The PDK used here is ASAP7 with modified .lib files: the timing, capacitance and power values were changed, while the .lef, .gds and wire RC files are unchanged. All results below are for the modified .lib, and differ from what the original PDK gives.

==> src/rtl/shared_reg_pkg.sv <==
// Shared definitions for the round-robin shared-register arbiter.
package shared_reg_pkg;

  // Arbiter control states: accept a write, or wait out the hold time.
  typedef enum logic {
    ST_IDLE = 1'b0,
    ST_HOLD = 1'b1
  } state_t;

  // Supported range for the number of requesters.
  localparam int REQ_MIN = 2;
  localparam int REQ_MAX = 16;

  // Widest requester index the arbiter will ever need.
  localparam int IDX_W_MAX = $clog2(REQ_MAX);

  // Bits needed to hold a requester index, never less than one.
  function automatic int idxWidth(input int n);
    return (n > 1) ? $clog2(n) : 1;
  endfunction

endpackage

==> src/rtl/rr_picker.sv <==
// Combinational rotate-priority encoder: the first set request above the
// last winner (with wrap-around) gets the grant.
module rr_picker #(
  parameter int N_REQ = 4,
  parameter int IW    = 2
) (
  input  logic [N_REQ-1:0] i_req,
  input  logic [IW-1:0]    i_last,
  output logic             o_any,
  output logic [IW-1:0]    o_winner,
  output logic [N_REQ-1:0] o_grant
);

  logic [IW:0] w_sum;

  // Scan from farthest to nearest so the requester just after i_last wins.
  always_comb begin
    o_any    = 1'b0;
    o_winner = '0;
    o_grant  = '0;
    w_sum    = '0;
    for (int off = N_REQ; off >= 1; off--) begin
      w_sum = {1'b0, i_last} + (IW+1)'(off);
      if (w_sum >= (IW+1)'(N_REQ)) begin
        w_sum = w_sum - (IW+1)'(N_REQ);
      end
      if (i_req[w_sum[IW-1:0]]) begin
        o_any                    = 1'b1;
        o_winner                 = w_sum[IW-1:0];
        o_grant                  = '0;
        o_grant[w_sum[IW-1:0]]   = 1'b1;
      end
    end
  end

endmodule

==> src/rtl/shared_reg_arbiter.sv <==
// Round-robin arbiter sharing one storage register among N_REQ requesters,
// with a programmable number of idle cycles after every write.
module shared_reg_arbiter
  import shared_reg_pkg::*;
#(
  parameter int N_REQ       = 4,
  parameter int WIDTH       = 8,
  parameter int HOLD_CYCLES = 2
) (
  input  logic                       clock,
  input  logic                       reset_n,
  input  logic [N_REQ-1:0]           req_valid,
  input  logic [N_REQ*WIDTH-1:0]     req_data,
  output logic [N_REQ-1:0]           req_ready,
  output logic [WIDTH-1:0]           q,
  output logic [$clog2(N_REQ)-1:0]   q_owner,
  output logic                       q_valid,
  output logic                       busy
);

  localparam int IW    = idxWidth(N_REQ);
  localparam int CNT_W = (HOLD_CYCLES > 0) ? $clog2(HOLD_CYCLES + 1) : 1;
  localparam int CNT_LOAD_INT = (HOLD_CYCLES > 0) ? HOLD_CYCLES - 1 : 0;
  localparam logic [CNT_W-1:0] CNT_LOAD = CNT_W'(CNT_LOAD_INT);

  if (N_REQ < REQ_MIN || N_REQ > REQ_MAX) begin : g_badNReq
    $error("shared_reg_arbiter: N_REQ=%0d outside supported range", N_REQ);
  end

  state_t             r_state;
  state_t             w_nextState;
  logic [CNT_W-1:0]   r_cnt;
  logic [CNT_W-1:0]   w_nextCnt;
  logic [IW-1:0]      r_last;
  logic [WIDTH-1:0]   r_q;
  logic [IW-1:0]      r_owner;
  logic               r_qValid;
  logic               w_fire;
  logic               w_any;
  logic [IW-1:0]      w_winner;
  logic [N_REQ-1:0]   w_grant;
  logic [WIDTH-1:0]   w_winData;

  rr_picker #(
    .N_REQ (N_REQ),
    .IW    (IW)
  ) u_picker (
    .i_req    (req_valid),
    .i_last   (r_last),
    .o_any    (w_any),
    .o_winner (w_winner),
    .o_grant  (w_grant)
  );

  // Select the winning requester's data word; other words never reach q.
  always_comb begin
    w_winData = '0;
    for (int i = 0; i < N_REQ; i++) begin
      if (w_winner == IW'(i)) begin
        w_winData = req_data[i*WIDTH +: WIDTH];
      end
    end
  end

  // Next-state logic: a write happens whenever IDLE sees any request.
  always_comb begin
    w_nextState = r_state;
    w_nextCnt   = r_cnt;
    w_fire      = 1'b0;
    case (r_state)
      ST_IDLE: begin
        if (w_any) begin
          w_fire = 1'b1;
          if (HOLD_CYCLES > 0) begin
            w_nextState = ST_HOLD;
            w_nextCnt   = CNT_LOAD;
          end
        end
      end
      ST_HOLD: begin
        if (r_cnt == '0) begin
          w_nextState = ST_IDLE;
        end else begin
          w_nextCnt = r_cnt - 1'b1;
        end
      end
      default: w_nextState = ST_IDLE;
    endcase
  end

  // State, counter, pointer and shared register; reset aborts any hold.
  always_ff @(posedge clock) begin
    if (!reset_n) begin
      r_state  <= ST_IDLE;
      r_cnt    <= '0;
      r_last   <= IW'(N_REQ - 1);
      r_q      <= '0;
      r_owner  <= '0;
      r_qValid <= 1'b0;
    end else begin
      r_state  <= w_nextState;
      r_cnt    <= w_nextCnt;
      r_qValid <= w_fire;
      if (w_fire) begin
        r_q     <= w_winData;
        r_owner <= w_winner;
        r_last  <= w_winner;
      end
    end
  end

  assign req_ready = (reset_n && w_fire) ? w_grant : '0;
  assign q         = r_q;
  assign q_owner   = r_owner;
  assign q_valid   = r_qValid;
  assign busy      = (r_state == ST_HOLD);

endmodule

==> config.mk <==
export PLATFORM = asap7
export DESIGN_NAME = shared_reg_arbiter
export DESIGN_NICKNAME = d
export VERILOG_FILES = /design/src/rtl/shared_reg_pkg.sv /design/src/rtl/rr_picker.sv /design/src/rtl/shared_reg_arbiter.sv
export SDC_FILE = /design/constraint.sdc
export NUM_CORES = 1
export LEC_CHECK = 0
export BUFFER_PORTS_ARGS = -buffer_cell BUFx2_ASAP7_75t_R
export CORE_ASPECT_RATIO = 0.9
export CORE_MARGIN = 1.5
export CORE_UTILIZATION = 44
export CORNER = TC
export CTS_CLUSTER_DIAMETER = 8
export DETAILED_ROUTE_END_ITERATION = 6
export HOLD_SLACK_MARGIN = 8.0
export MAX_ROUTING_LAYER = M5
export PLACE_DENSITY_LB_ADDON = 0.25
export SLEW_MARGIN = 30
export SYNTH_ARGS = -nofsm -noshare
export SYNTH_HDL_FRONTEND = slang
export SYNTH_SLANG_ARGS = --single-unit
export TC_NLDM_LIB_FILES = /design/modified/asap7sc7p5t_AO_RVT_TT_nldm_211120.lib /design/modified/asap7sc7p5t_INVBUF_RVT_TT_nldm_220122.lib /design/modified/asap7sc7p5t_OA_RVT_TT_nldm_211120.lib /design/modified/asap7sc7p5t_SIMPLE_RVT_TT_nldm_211120.lib /design/modified/asap7sc7p5t_SEQ_RVT_TT_nldm_220123.lib
==> constraint.sdc <==
# times in ps, capacitances in fF
create_clock -name clock -period 235 [get_ports clock]
set_clock_uncertainty 15 [all_clocks]
set_input_delay 35.25 -clock clock [delete_from_list [all_inputs] [get_ports clock]]
set_output_delay 35.25 -clock clock [all_outputs]
set_load 5 [all_outputs]
==> asap7_excerpts/config.mk <==
# Some lines of asap7/config.mk
# A value set with ?= is a default, which the design's own settings replace.
export DONT_USE_CELLS          = *x1p*_ASAP7* *xp*_ASAP7*
export DONT_USE_CELLS          += SDF* ICG*
export PLACE_DENSITY ?= 0.60
export MIN_ROUTING_LAYER       ?= M2
export MIN_CLK_ROUTING_LAYER   ?= M4
export MAX_ROUTING_LAYER       ?= M7
==> asap7_excerpts/tech.lef <==
# Some lines of asap7/lef/asap7_tech_1x_201209.lef
LAYER M1
  TYPE ROUTING ;
  DIRECTION VERTICAL ;
  PITCH 0.036 ;
  WIDTH 0.018 ;
END M1
LAYER M2
  TYPE ROUTING ;
  DIRECTION HORIZONTAL ;
  WIDTH 0.018 ;
  PITCH 0.045 0.036 ;
END M2
LAYER M3
  TYPE ROUTING ;
  DIRECTION VERTICAL ;
  PITCH 0.036 ;
  WIDTH 0.018 ;
END M3
LAYER M4
  TYPE ROUTING ;
  DIRECTION HORIZONTAL ;
  PITCH 0.048 ;
  WIDTH 0.024 ;
END M4
LAYER M5
  TYPE ROUTING ;
  DIRECTION VERTICAL ;
  PITCH 0.048 ;
  WIDTH 0.024 ;
END M5
LAYER M6
  TYPE ROUTING ;
  DIRECTION HORIZONTAL ;
  PITCH 0.064 ;
  WIDTH 0.032 ;
END M6
LAYER M7
  TYPE ROUTING ;
  DIRECTION VERTICAL ;
  PITCH 0.064 ;
  WIDTH 0.032 ;
  TYPE ROUTING ;
  DIRECTION VERTICAL ;
END M7
# Some lines of asap7/lef/asap7sc7p5t_28_R_1x_220121a.lef
SITE asap7sc7p5t
  CLASS CORE ;
  SIZE 0.054 BY 0.270 ;
END asap7sc7p5t
==> asap7_excerpts/setRC.tcl <==
# Some lines of asap7/setRC.tcl
# Resistance in kohm and capacitance in fF, per um of wire. Final timing uses extracted values instead.
set_layer_rc -layer M2 -resistance 4.62311E-02 -capacitance 1.84542E-01
set_layer_rc -layer M3 -resistance 3.63251E-02 -capacitance 1.53955E-01
set_layer_rc -layer M4 -resistance 2.03083E-02 -capacitance 1.89434E-01
set_layer_rc -layer M5 -resistance 1.93005E-02 -capacitance 1.71593E-01
set_layer_rc -layer M6 -resistance 1.18619E-02 -capacitance 1.76146E-01
set_layer_rc -layer M7 -resistance 1.25311E-02 -capacitance 1.47030E-01
set_wire_rc -signal -resistance 3.23151E-02 -capacitance 1.73323E-01
set_wire_rc -clock -resistance 5.13971E-02 -capacitance 1.44549E-01
==> asap7_excerpts/modified/cells.lib <==
/* modified .lib (not the original values) */
/* An excerpt, not the whole library; the values are the modified ones that the flow read. Cells:
   for some kinds of gate, the type with the most instances after synthesis. It also covers part of
   the worst setup path after layout. Some of that path's arcs have their delay table, with only the
   index points near the path's slews and loads. Of an arc's conditions, only those that set its
   delay on the path are kept. Further tables are examples, with their first few index points only.
   All files have the units and conditions of the first. Other cells, attributes and tables are
   omitted. */
/* /design/modified/asap7sc7p5t_AO_RVT_TT_nldm_211120.lib (modified) */
library (asap7sc7p5t_AO_RVT_TT_nldm_211120) {
  delay_model : table_lookup;
  capacitive_load_unit (1,ff);
  leakage_power_unit : "1pW";
  time_unit : "1ps";
  voltage_unit : "1V";
  input_threshold_pct_fall : 50;
  input_threshold_pct_rise : 50;
  nom_voltage : 0.7;
  output_threshold_pct_fall : 50;
  output_threshold_pct_rise : 50;
  slew_lower_threshold_pct_fall : 10;
  slew_lower_threshold_pct_rise : 10;
  slew_upper_threshold_pct_fall : 90;
  slew_upper_threshold_pct_rise : 90;
  lu_table_template (delay_template_7x7_x1) {
    variable_1 : input_net_transition;
    variable_2 : total_output_net_capacitance;
  }
  cell (AO21x1_ASAP7_75t_R) {
    area : 0.08748;
    leakage_power () {
      value : 106.773;
    }
    pin (Y) {
      direction : output;
      function : "(A1 * A2) + (B)";
    }
    pin (A1) {
      direction : input;
      capacitance : 0.706152;
    }
    pin (A2) {
      direction : input;
      capacitance : 0.723925;
    }
    pin (B) {
      direction : input;
      capacitance : 0.724836;
    }
  }
  cell (AO21x2_ASAP7_75t_R) {
    area : 0.10206;
    pin (Y) {
      direction : output;
      function : "(A1 * A2) + (B)";
      timing () {
        related_pin : "B";
        timing_sense : positive_unate;
        timing_type : combinational;
        when : "(!A1 * A2)";
        cell_fall (delay_template_7x7_x1) {
          index_1 ("5, 10");
          index_2 ("1.44, 2.88, 5.76");
          values ( \
            "13.4459, 15.2925, 18.3423", \
            "14.1136, 15.9596, 19.0083" \
          );
        }
      }
    }
    pin (A1) {
      direction : input;
      capacitance : 0.706551;
    }
    pin (A2) {
      direction : input;
      capacitance : 0.726186;
    }
    pin (B) {
      direction : input;
      capacitance : 0.727006;
    }
  }
}
/* /design/modified/asap7sc7p5t_INVBUF_RVT_TT_nldm_220122.lib (modified) */
library (asap7sc7p5t_INVBUF_RVT_TT_nldm_211120) {
  lu_table_template (delay_template_7x7_x1) {
    variable_1 : input_net_transition;
    variable_2 : total_output_net_capacitance;
  }
  cell (BUFx6f_ASAP7_75t_R) {
    area : 0.1458;
    leakage_power () {
      value : 532.054;
    }
    pin (Y) {
      direction : output;
      function : "A";
      timing () {
        related_pin : "A";
        timing_sense : positive_unate;
        timing_type : combinational;
        cell_fall (delay_template_7x7_x1) {
          index_1 ("5, 10, 20, 40, 80");
          index_2 ("2.88, 5.76, 11.52");
          values ( \
            "13.1603, 15.0266, 18.1472", \
            "14.6792, 16.547, 19.674", \
            "17.6461, 19.4875, 22.6148", \
            "22.6372, 24.5699, 27.8058", \
            "29.5302, 31.634, 35.005" \
          );
        }
      }
    }
    pin (A) {
      direction : input;
      capacitance : 1.20287;
    }
  }
  cell (INVx1_ASAP7_75t_R) {
    area : 0.04374;
    leakage_power () {
      value : 35.2996;
    }
    pin (Y) {
      direction : output;
      function : "!A";
      timing () {
        related_pin : "A";
        timing_sense : negative_unate;
        timing_type : combinational;
        cell_rise (delay_template_7x7_x1) {
          index_1 ("5, 10");
          index_2 ("0.72, 1.44, 2.88");
          values ( \
            "4.21336, 6.00316, 9.50105", \
            "5.30661, 7.0857, 10.5609" \
          );
        }
      }
    }
    pin (A) {
      direction : input;
      capacitance : 0.824504;
    }
  }
}
/* /design/modified/asap7sc7p5t_OA_RVT_TT_nldm_211120.lib (modified) */
library (asap7sc7p5t_OA_RVT_TT_nldm_211120) {
  lu_table_template (delay_template_7x7_x1) {
    variable_1 : input_net_transition;
    variable_2 : total_output_net_capacitance;
  }
  power_lut_template (power_template_7x7_x1) {
    variable_1 : input_transition_time;
    variable_2 : total_output_net_capacitance;
  }
  cell (OA211x2_ASAP7_75t_R) {
    area : 0.11664;
    leakage_power () {
      value : 158.446;
    }
    pin (Y) {
      direction : output;
      function : "(A1 * B * C) + (A2 * B * C)";
      timing () {
        related_pin : "A1";
        timing_sense : positive_unate;
        timing_type : combinational;
        cell_rise (delay_template_7x7_x1) {
          index_1 ("5, 10, 20");
          index_2 ("1.44, 2.88, 5.76");
          values ( \
            "20.0579, 23.25, 28.5796", \
            "21.1322, 24.3283, 29.6515", \
            "23.492, 26.6766, 31.9841" \
          );
        }
      }
      internal_power () {
        related_pin : "C";
        when : "(!A1 * A2 * B)";
        rise_power (power_template_7x7_x1) {
          index_1 ("5, 10, 20");
          index_2 ("1.44, 2.88, 5.76");
          values ( \
            "0.204345, 0.211057, 0.219633", \
            "0.202205, 0.209068, 0.218233", \
            "0.20068, 0.207017, 0.215631" \
          );
        }
      }
    }
    pin (A1) {
      direction : input;
      capacitance : 0.624758;
    }
    pin (A2) {
      direction : input;
      capacitance : 0.661642;
    }
    pin (B) {
      direction : input;
      capacitance : 0.504079;
    }
    pin (C) {
      direction : input;
      capacitance : 0.517701;
    }
  }
}
/* /design/modified/asap7sc7p5t_SIMPLE_RVT_TT_nldm_211120.lib (modified) */
library (asap7sc7p5t_SIMPLE_RVT_TT_nldm_211120) {
  lu_table_template (delay_template_7x7_x1) {
    variable_1 : input_net_transition;
    variable_2 : total_output_net_capacitance;
  }
  power_lut_template (power_template_7x7_x1) {
    variable_1 : input_transition_time;
    variable_2 : total_output_net_capacitance;
  }
  cell (AND2x2_ASAP7_75t_R) {
    area : 0.08748;
    leakage_power () {
      value : 139.301;
    }
    pin (Y) {
      direction : output;
      function : "(A * B)";
      internal_power () {
        related_pin : "B";
        rise_power (power_template_7x7_x1) {
          index_1 ("5, 10");
          index_2 ("1.44, 2.88");
          values ( \
            "0.119066, 0.124456", \
            "0.116766, 0.122097" \
          );
        }
      }
    }
    pin (A) {
      direction : input;
      capacitance : 0.608991;
    }
    pin (B) {
      direction : input;
      capacitance : 0.663166;
    }
  }
  cell (AND2x4_ASAP7_75t_R) {
    area : 0.1458;
    pin (Y) {
      direction : output;
      function : "(A * B)";
      timing () {
        related_pin : "A";
        timing_sense : positive_unate;
        timing_type : combinational;
        cell_fall (delay_template_7x7_x1) {
          index_1 ("5, 10, 20, 40");
          index_2 ("2.88, 5.76, 11.52");
          values ( \
            "17.9415, 20.8074, 25.7184", \
            "19.5658, 22.4377, 27.3503", \
            "23.0169, 25.9051, 30.792", \
            "29.2444, 32.1304, 37.1061" \
          );
        }
      }
    }
    pin (A) {
      direction : input;
      capacitance : 1.28875;
    }
    pin (B) {
      direction : input;
      capacitance : 1.24289;
    }
  }
  cell (NAND2x1_ASAP7_75t_R) {
    area : 0.08748;
    leakage_power () {
      value : 88.4984;
    }
    pin (Y) {
      direction : output;
      function : "(!A) + (!B)";
      timing () {
        related_pin : "A";
        timing_sense : negative_unate;
        timing_type : combinational;
        cell_rise (delay_template_7x7_x1) {
          index_1 ("5, 10, 20");
          index_2 ("0.72, 1.44, 2.88");
          values ( \
            "9.75447, 12.5408, 17.9754", \
            "11.3669, 14.2448, 19.6612", \
            "14.8057, 17.6292, 23.1128" \
          );
        }
      }
    }
    pin (A) {
      direction : input;
      capacitance : 1.27734;
    }
    pin (B) {
      direction : input;
      capacitance : 1.27753;
    }
  }
  cell (NOR2x1_ASAP7_75t_R) {
    area : 0.08748;
    leakage_power () {
      value : 91.9103;
    }
    pin (Y) {
      direction : output;
      function : "(!A * !B)";
      timing () {
        related_pin : "A";
        timing_sense : negative_unate;
        timing_type : combinational;
        cell_rise (delay_template_7x7_x1) {
          index_1 ("5, 10");
          index_2 ("0.72, 1.44");
          values ( \
            "6.55228, 8.53302", \
            "7.6138, 9.61018" \
          );
        }
      }
    }
    pin (A) {
      direction : input;
      capacitance : 1.12152;
    }
    pin (B) {
      direction : input;
      capacitance : 1.13924;
    }
  }
  cell (OR3x1_ASAP7_75t_R) {
    area : 0.08748;
    leakage_power () {
      value : 84.9564;
    }
    pin (Y) {
      direction : output;
      function : "(A) + (B) + (C)";
      timing () {
        related_pin : "A";
        timing_sense : positive_unate;
        timing_type : combinational;
        cell_rise (delay_template_7x7_x1) {
          index_1 ("5, 10, 20");
          index_2 ("0.72, 1.44");
          values ( \
            "10.3777, 12.7647", \
            "11.6847, 14.0672", \
            "13.9272, 16.3155" \
          );
        }
      }
    }
    pin (A) {
      direction : input;
      capacitance : 0.893179;
    }
    pin (B) {
      direction : input;
      capacitance : 0.835124;
    }
    pin (C) {
      direction : input;
      capacitance : 0.835555;
    }
  }
}
/* /design/modified/asap7sc7p5t_SEQ_RVT_TT_nldm_220123.lib (modified) */
library (asap7sc7p5t_SEQ_RVT_TT_nldm_220123) {
  lu_table_template (delay_template_7x7) {
    variable_1 : input_net_transition;
    variable_2 : total_output_net_capacitance;
  }
  power_lut_template (passive_power_template_7x1) {
    variable_1 : input_transition_time;
  }
  cell (DFFHQNx1_ASAP7_75t_R) {
    area : 0.2916;
    leakage_power () {
      value : 197.574;
    }
    pin (QN) {
      direction : output;
      function : "IQN";
      timing () {
        related_pin : "CLK";
        timing_sense : non_unate;
        timing_type : rising_edge;
        cell_fall (delay_template_7x7) {
          index_1 ("10, 20, 40");
          index_2 ("0.72, 1.44");
          values ( \
            "45.2499, 50.2718", \
            "48.3904, 53.4138", \
            "53.8025, 58.8181" \
          );
        }
      }
    }
    pin (CLK) {
      direction : input;
      capacitance : 0.488978;
      internal_power () {
        when : "(!D * !QN)";
        fall_power (passive_power_template_7x1) {
          index_1 ("5, 10");
          values ( \
            "0.436116, 0.433508" \
          );
        }
      }
    }
    pin (D) {
      direction : input;
      capacitance : 0.575587;
    }
    ff (IQN,IQNN) {
      clocked_on : "CLK";
      next_state : "!D";
    }
  }
}
# results with the modified .lib
### Use of the excerpt's cells after synthesis

Cells by type
* AND2x2: count 24, area 2.100 sq um
* INVx1: count 22, area 0.962 sq um
* DFFHQNx1: count 16, area 4.666 sq um
* OA211x2: count 12, area 1.400 sq um
* AO21x1: count 11, area 0.962 sq um
* OR3x1: count 10, area 0.875 sq um
* BUFx6f: count 4, area 0.583 sq um
* AND2x4: count 2, area 0.292 sq um
* NAND2x1: count 2, area 0.175 sq um
* NOR2x1: count 2, area 0.175 sq um
* AO21x2: count 1, area 0.102 sq um
* types not in the excerpt (13): count 35, area 3.616 sq um
* total: count 141, area 15.907 sq um

### Cell delays on the worst setup path of the routed design

Loads are pin plus wire capacitance. Wire resistance can move a delay away from a plain table lookup.

* path kind: register to output
* clock arrival at the launching flip-flop: 36.6 ps

Arc by arc
* DFFHQNx1: arc CLK -> QN, edge in and out rise -> fall, input wire delay 0.0 ps, slew at the input 24.9 ps, output load 1.22 fF, arc delay 53.2 ps
* BUFx6f: arc A -> Y, edge in and out fall -> fall, input wire delay 0.0 ps, slew at the input 21.9 ps, output load 6.98 fF, arc delay 20.2 ps
* AND2x4: arc A -> Y, edge in and out fall -> fall, input wire delay 0.7 ps, slew at the input 11.6 ps, output load 1.64 fF, arc delay 18.8 ps
* AO21x2: arc B -> Y, edge in and out fall -> fall, input wire delay 0.2 ps, slew at the input 7.1 ps, output load 2.08 fF, arc delay 14.5 ps
* AO221x1: arc B1 -> Y, edge in and out fall -> fall, input wire delay 0.2 ps, slew at the input 7.4 ps, output load 1.80 fF, arc delay 17.1 ps
* BUFx3: arc A -> Y, edge in and out fall -> fall, input wire delay 0.3 ps, slew at the input 10.6 ps, output load 2.66 fF, arc delay 16.9 ps
* AND3x4: arc A -> Y, edge in and out fall -> fall, input wire delay 0.2 ps, slew at the input 9.1 ps, output load 1.32 fF, arc delay 21.3 ps
* BUFx6f: arc A -> Y, edge in and out fall -> fall, input wire delay 0.1 ps, slew at the input 8.7 ps, output load 5.41 fF, arc delay 15.6 ps

* arrival time: 216.7 ps
* data required time: 184.8 ps
* setup slack: -32.0 ps

# results with the modified .lib
==> flow_summary_export.csv <==
group,metric,value,unit
run,max_cap_viol_count,0,
clock_tree,cts_tree,"done",
floorplanning,die_h,8.70,µm
worst_setup_path,cp-start-kind,"register",
worst_setup_path,critPathArrivalTime,217,ps
finish,synthToLayoutAreaGrowth,45.6,%
detailed_routing,wl,399,µm
detailed_routing,wire_per_inst,1.58,µm
sta,hold_violations,0,
global_routing,grt_pass1_wl,621,µm
worst_setup_path,setup.worst_path.class,"register to output pin",
logic_synthesis,synthXorXnorAreaFrac,0,
detailed_routing,vias,1452,
clock_tree,cts_buffers,3,
floorplanning,io_pins,54,
finish,final_area,23.2,µm²
sta,setup_viol,12,
detailed_routing,firstDrtPassIters,4,
logic_synthesis,avgSynthCellArea,0.113,µm²
worst_setup_path,crit_top_cell,"BUFx6f",
logic_synthesis,synth_comb_area_leader,"simple AND/OR/NAND/NOR gates",
worst_setup_path,r2r_slack,-9,ps
sta,rsz0062_at_grt,"true",
finish,multi_input_area,9.55,µm²
outcome,outcome,"finished with violations",
logic_synthesis,ys_warn_count,1,
sta,period_minus_slack,267,ps
logic_synthesis,synth_area,15.9,µm²
logic_synthesis,syn_inst,141,
worst_setup_path,cp_data_required_time,185,ps
sta,setup_tns,-163,ps
min_path,min_path_type,"input port to register",
finish,seq_area,4.67,µm²
placed_design,dpl.cell_count,239,
clock_tree,insertion_delay,37,ps
floorplanning,fp.dieW,9.34,µm
sta,slew_headroom,0.869,
global_routing,grt_usage,0.0777,
pwr,p_leak,22.7,nW
worst_setup_path,critPathTopFamily,"flip-flops",
finish,drive_gt1_frac,0.656,
placed_design,io_buffers,53,
outcome,violations,"setup timing",
pwr,p_total,246,µW
logic_synthesis,synth.distinct_cells,24,
detailed_routing,viasPerCell,5.76,
placed_design,gp_congestion,0.552,
floorplanning,rows,20,
detailed_routing,drtIter0Drc,20,
floorplanning,start_util,0.466,
logic_synthesis,synth_simple_gate_area_frac,0.299,
global_routing,grt_pass1_vias,1480,
finish,diodes,0,
logic_synthesis,synth_compound_area_frac,0.281,
worst_setup_path,critPathBufInv,3,
finish,nets,251,
clock_tree,path_clk_slew,25,ps
global_routing,grt_max_degree,15,
clock_tree,clock_path_buffers,2,
logic_synthesis,ys_top_cells_by_area,"DFFHQNx1 29%, AND2x2 13%, OA211x2 8.8%",
pwr,vdd_drop_max,0.00271,V
placed_design,dp_hpwl,328,µm
worst_setup_path,crit_chain,"BUFx6f > AND2x4 > AO21x2 > AO221x1 > BUFx3 > AND3x4 > BUFx6f",
sta,final_max_slew_viol_count,0,
sta,final.setup.worst_slack,-32.0,ps
clock_tree,clock_sinks,16,
finish,n_fill_cell,180,
worst_setup_path,end_kind,"output pin",
logic_synthesis,synth.top_cell.area_share,0.293,
sta,hold_ws,12.4,ps
placed_design,place_area,21.7,µm²
worst_setup_path,worstPathMaxFanout,6,
logic_synthesis,synthAdderAreaFrac,0,
sta,max_slew.worst_pin.slew,42.1,ps
detailed_routing,antenna_left,0,
logic_synthesis,synth.yosys.seq_area_share,0.293,
logic_synthesis,synth-seq-cells,16,
floorplanning,die_area,81.3,µm²
sta,fmax,3750,MHz
floorplanning,core_area,34.1,µm²
clock_tree,cts.htree.levels,1,
global_routing,grt_overflow_total,0,
clock_tree,cts-root-buf,"BUFx2",
pwr,pwr_density_cell,10600,nW/µm²
finish,instances_no_fill,252,
detailed_routing,drc,0,
logic_synthesis,synth.net_count,179,
worst_setup_path,slowest_delay,53,ps
sta,period_share,1.14,
logic_synthesis,yosysTopAreaCell,"DFFHQNx1",
worst_setup_path,cp_slowest_cell,"DFFHQNx1",
==> registers in the layout, indices dropped and copies added, names as in the netlist <==
register,count
r_last,2
q_valid,1
q,8
q_owner,2
r_cnt,2
busy,1
==> layout make-up <==
| type | count | share of cell area |
|---|---|---|
| Sequential cell | 16 | 0.201 |
| Clock buffer | 4 | 0.0145 |
| Inverter | 23 | 0.0441 |
| Multi-Input combinational cell | 93 | 0.412 |
| Timing Repair Buffer | 76 | 0.278 |
| Tap cell | 40 | 0.0503 |
==> worst paths after layout <==
path                                               to                   start  cells past startpoint
worst max-delay path                     req_ready[1]  r_last[1]$_SDFFE_PN1P_                      7
worst max register to register      q[5]$_SDFFE_PN0P_  r_last[1]$_SDFFE_PN1P_                      9
worst min register to register  r_cnt[1]$_SDFFE_PN0P_   r_cnt[1]$_SDFFE_PN0P_                      2
worst min-delay path                q[1]$_SDFFE_PN0P_            req_data[25]                      3
==> layout by cell type, fill, tap and decap left out, drive strengths merged <==
| cell | n |
|---|---|
| AND2 | 26 |
| AND3 | 8 |
| AO21 | 12 |
| AO22 | 1 |
| AO221 | 1 |
| AOI211 | 1 |
| AOI221 | 1 |
| BUF | 80 |
| DFFHQN | 16 |
| INV | 23 |
| NAND2 | 3 |
| NOR2 | 2 |
| OA21 | 11 |
| OA211 | 12 |
| OAI21 | 2 |
| OR2 | 2 |
| OR3 | 10 |
| OR4 | 1 |
==> power breakdown <==
part           total (mW)  switching [mW]  internal [mW]
combinational       0.131          0.0723         0.0583
sequential         0.0751         0.00446         0.0706
clock              0.0405          0.0263         0.0143
total               0.246           0.103          0.143
==> logic make-up after synthesis <==
| family | Yosys count |
|---|---|
| flops | 16 |
| compound gates | 41 |
| simple gates | 52 |
| buf+inv | 32 |
==> per-stage QoR <==
| stage | utilization | setup slack, ps |
|---|---|---|
| floorplan | - | 0.437 |
| global placement | 0.635 | 2.47 |
| detailed placement | 0.635 | -0.294 |
| CTS | 0.662 | -31.5 |
| global route | 0.679 | -36.6 |
| finish | 0.679 | -32.0 |
==> metal layers <==
metal  wire length (µm)  GRT usage
M5                   35     0.0387
M2                  135      0.109
M7                    0          -
M4                   40     0.0280
M6                    0          -
M3                  187      0.117
==> cells in the mapped netlist <==
cell type  count
OA21x2        11
INVx1         22
INVx2          1
NOR2x1         2
BUFx4f         1
OR4x2          1
AO21x1        11
OR2x2          2
OR3x1         10
DFFHQNx1      16
AO21x2         1
AO221x1        1
AO22x1         1
AOI211x1       1
AND3x1         8
NAND2x2        1
BUFx2          4
OA211x2       12
NAND2x1        2
AND2x4         2
AND2x2        24
AOI221x1       1
OAI21x1        2
BUFx6f         4
==> what timing repair did <==
item,CTS,global route
hold buffers,1,0
resized for setup,11,3
pin swaps,3,7
endpoints found under the hold margin,1,0
setup buffers,3,5
gates cloned,0,1
endpoints found under the setup margin,4,13
==> worst register-to-register path: stages (launching register included) <==
cell and delay [ps]:
DFFHQNx1 53, BUFx6f 20, AND2x4 20, AO21x2 15, AO221x1 17, BUFx3 18
BUFx6f 15, AND2x2 18, OR3x1 21, OA211x2 28
(Power assumes the default switching activity.)
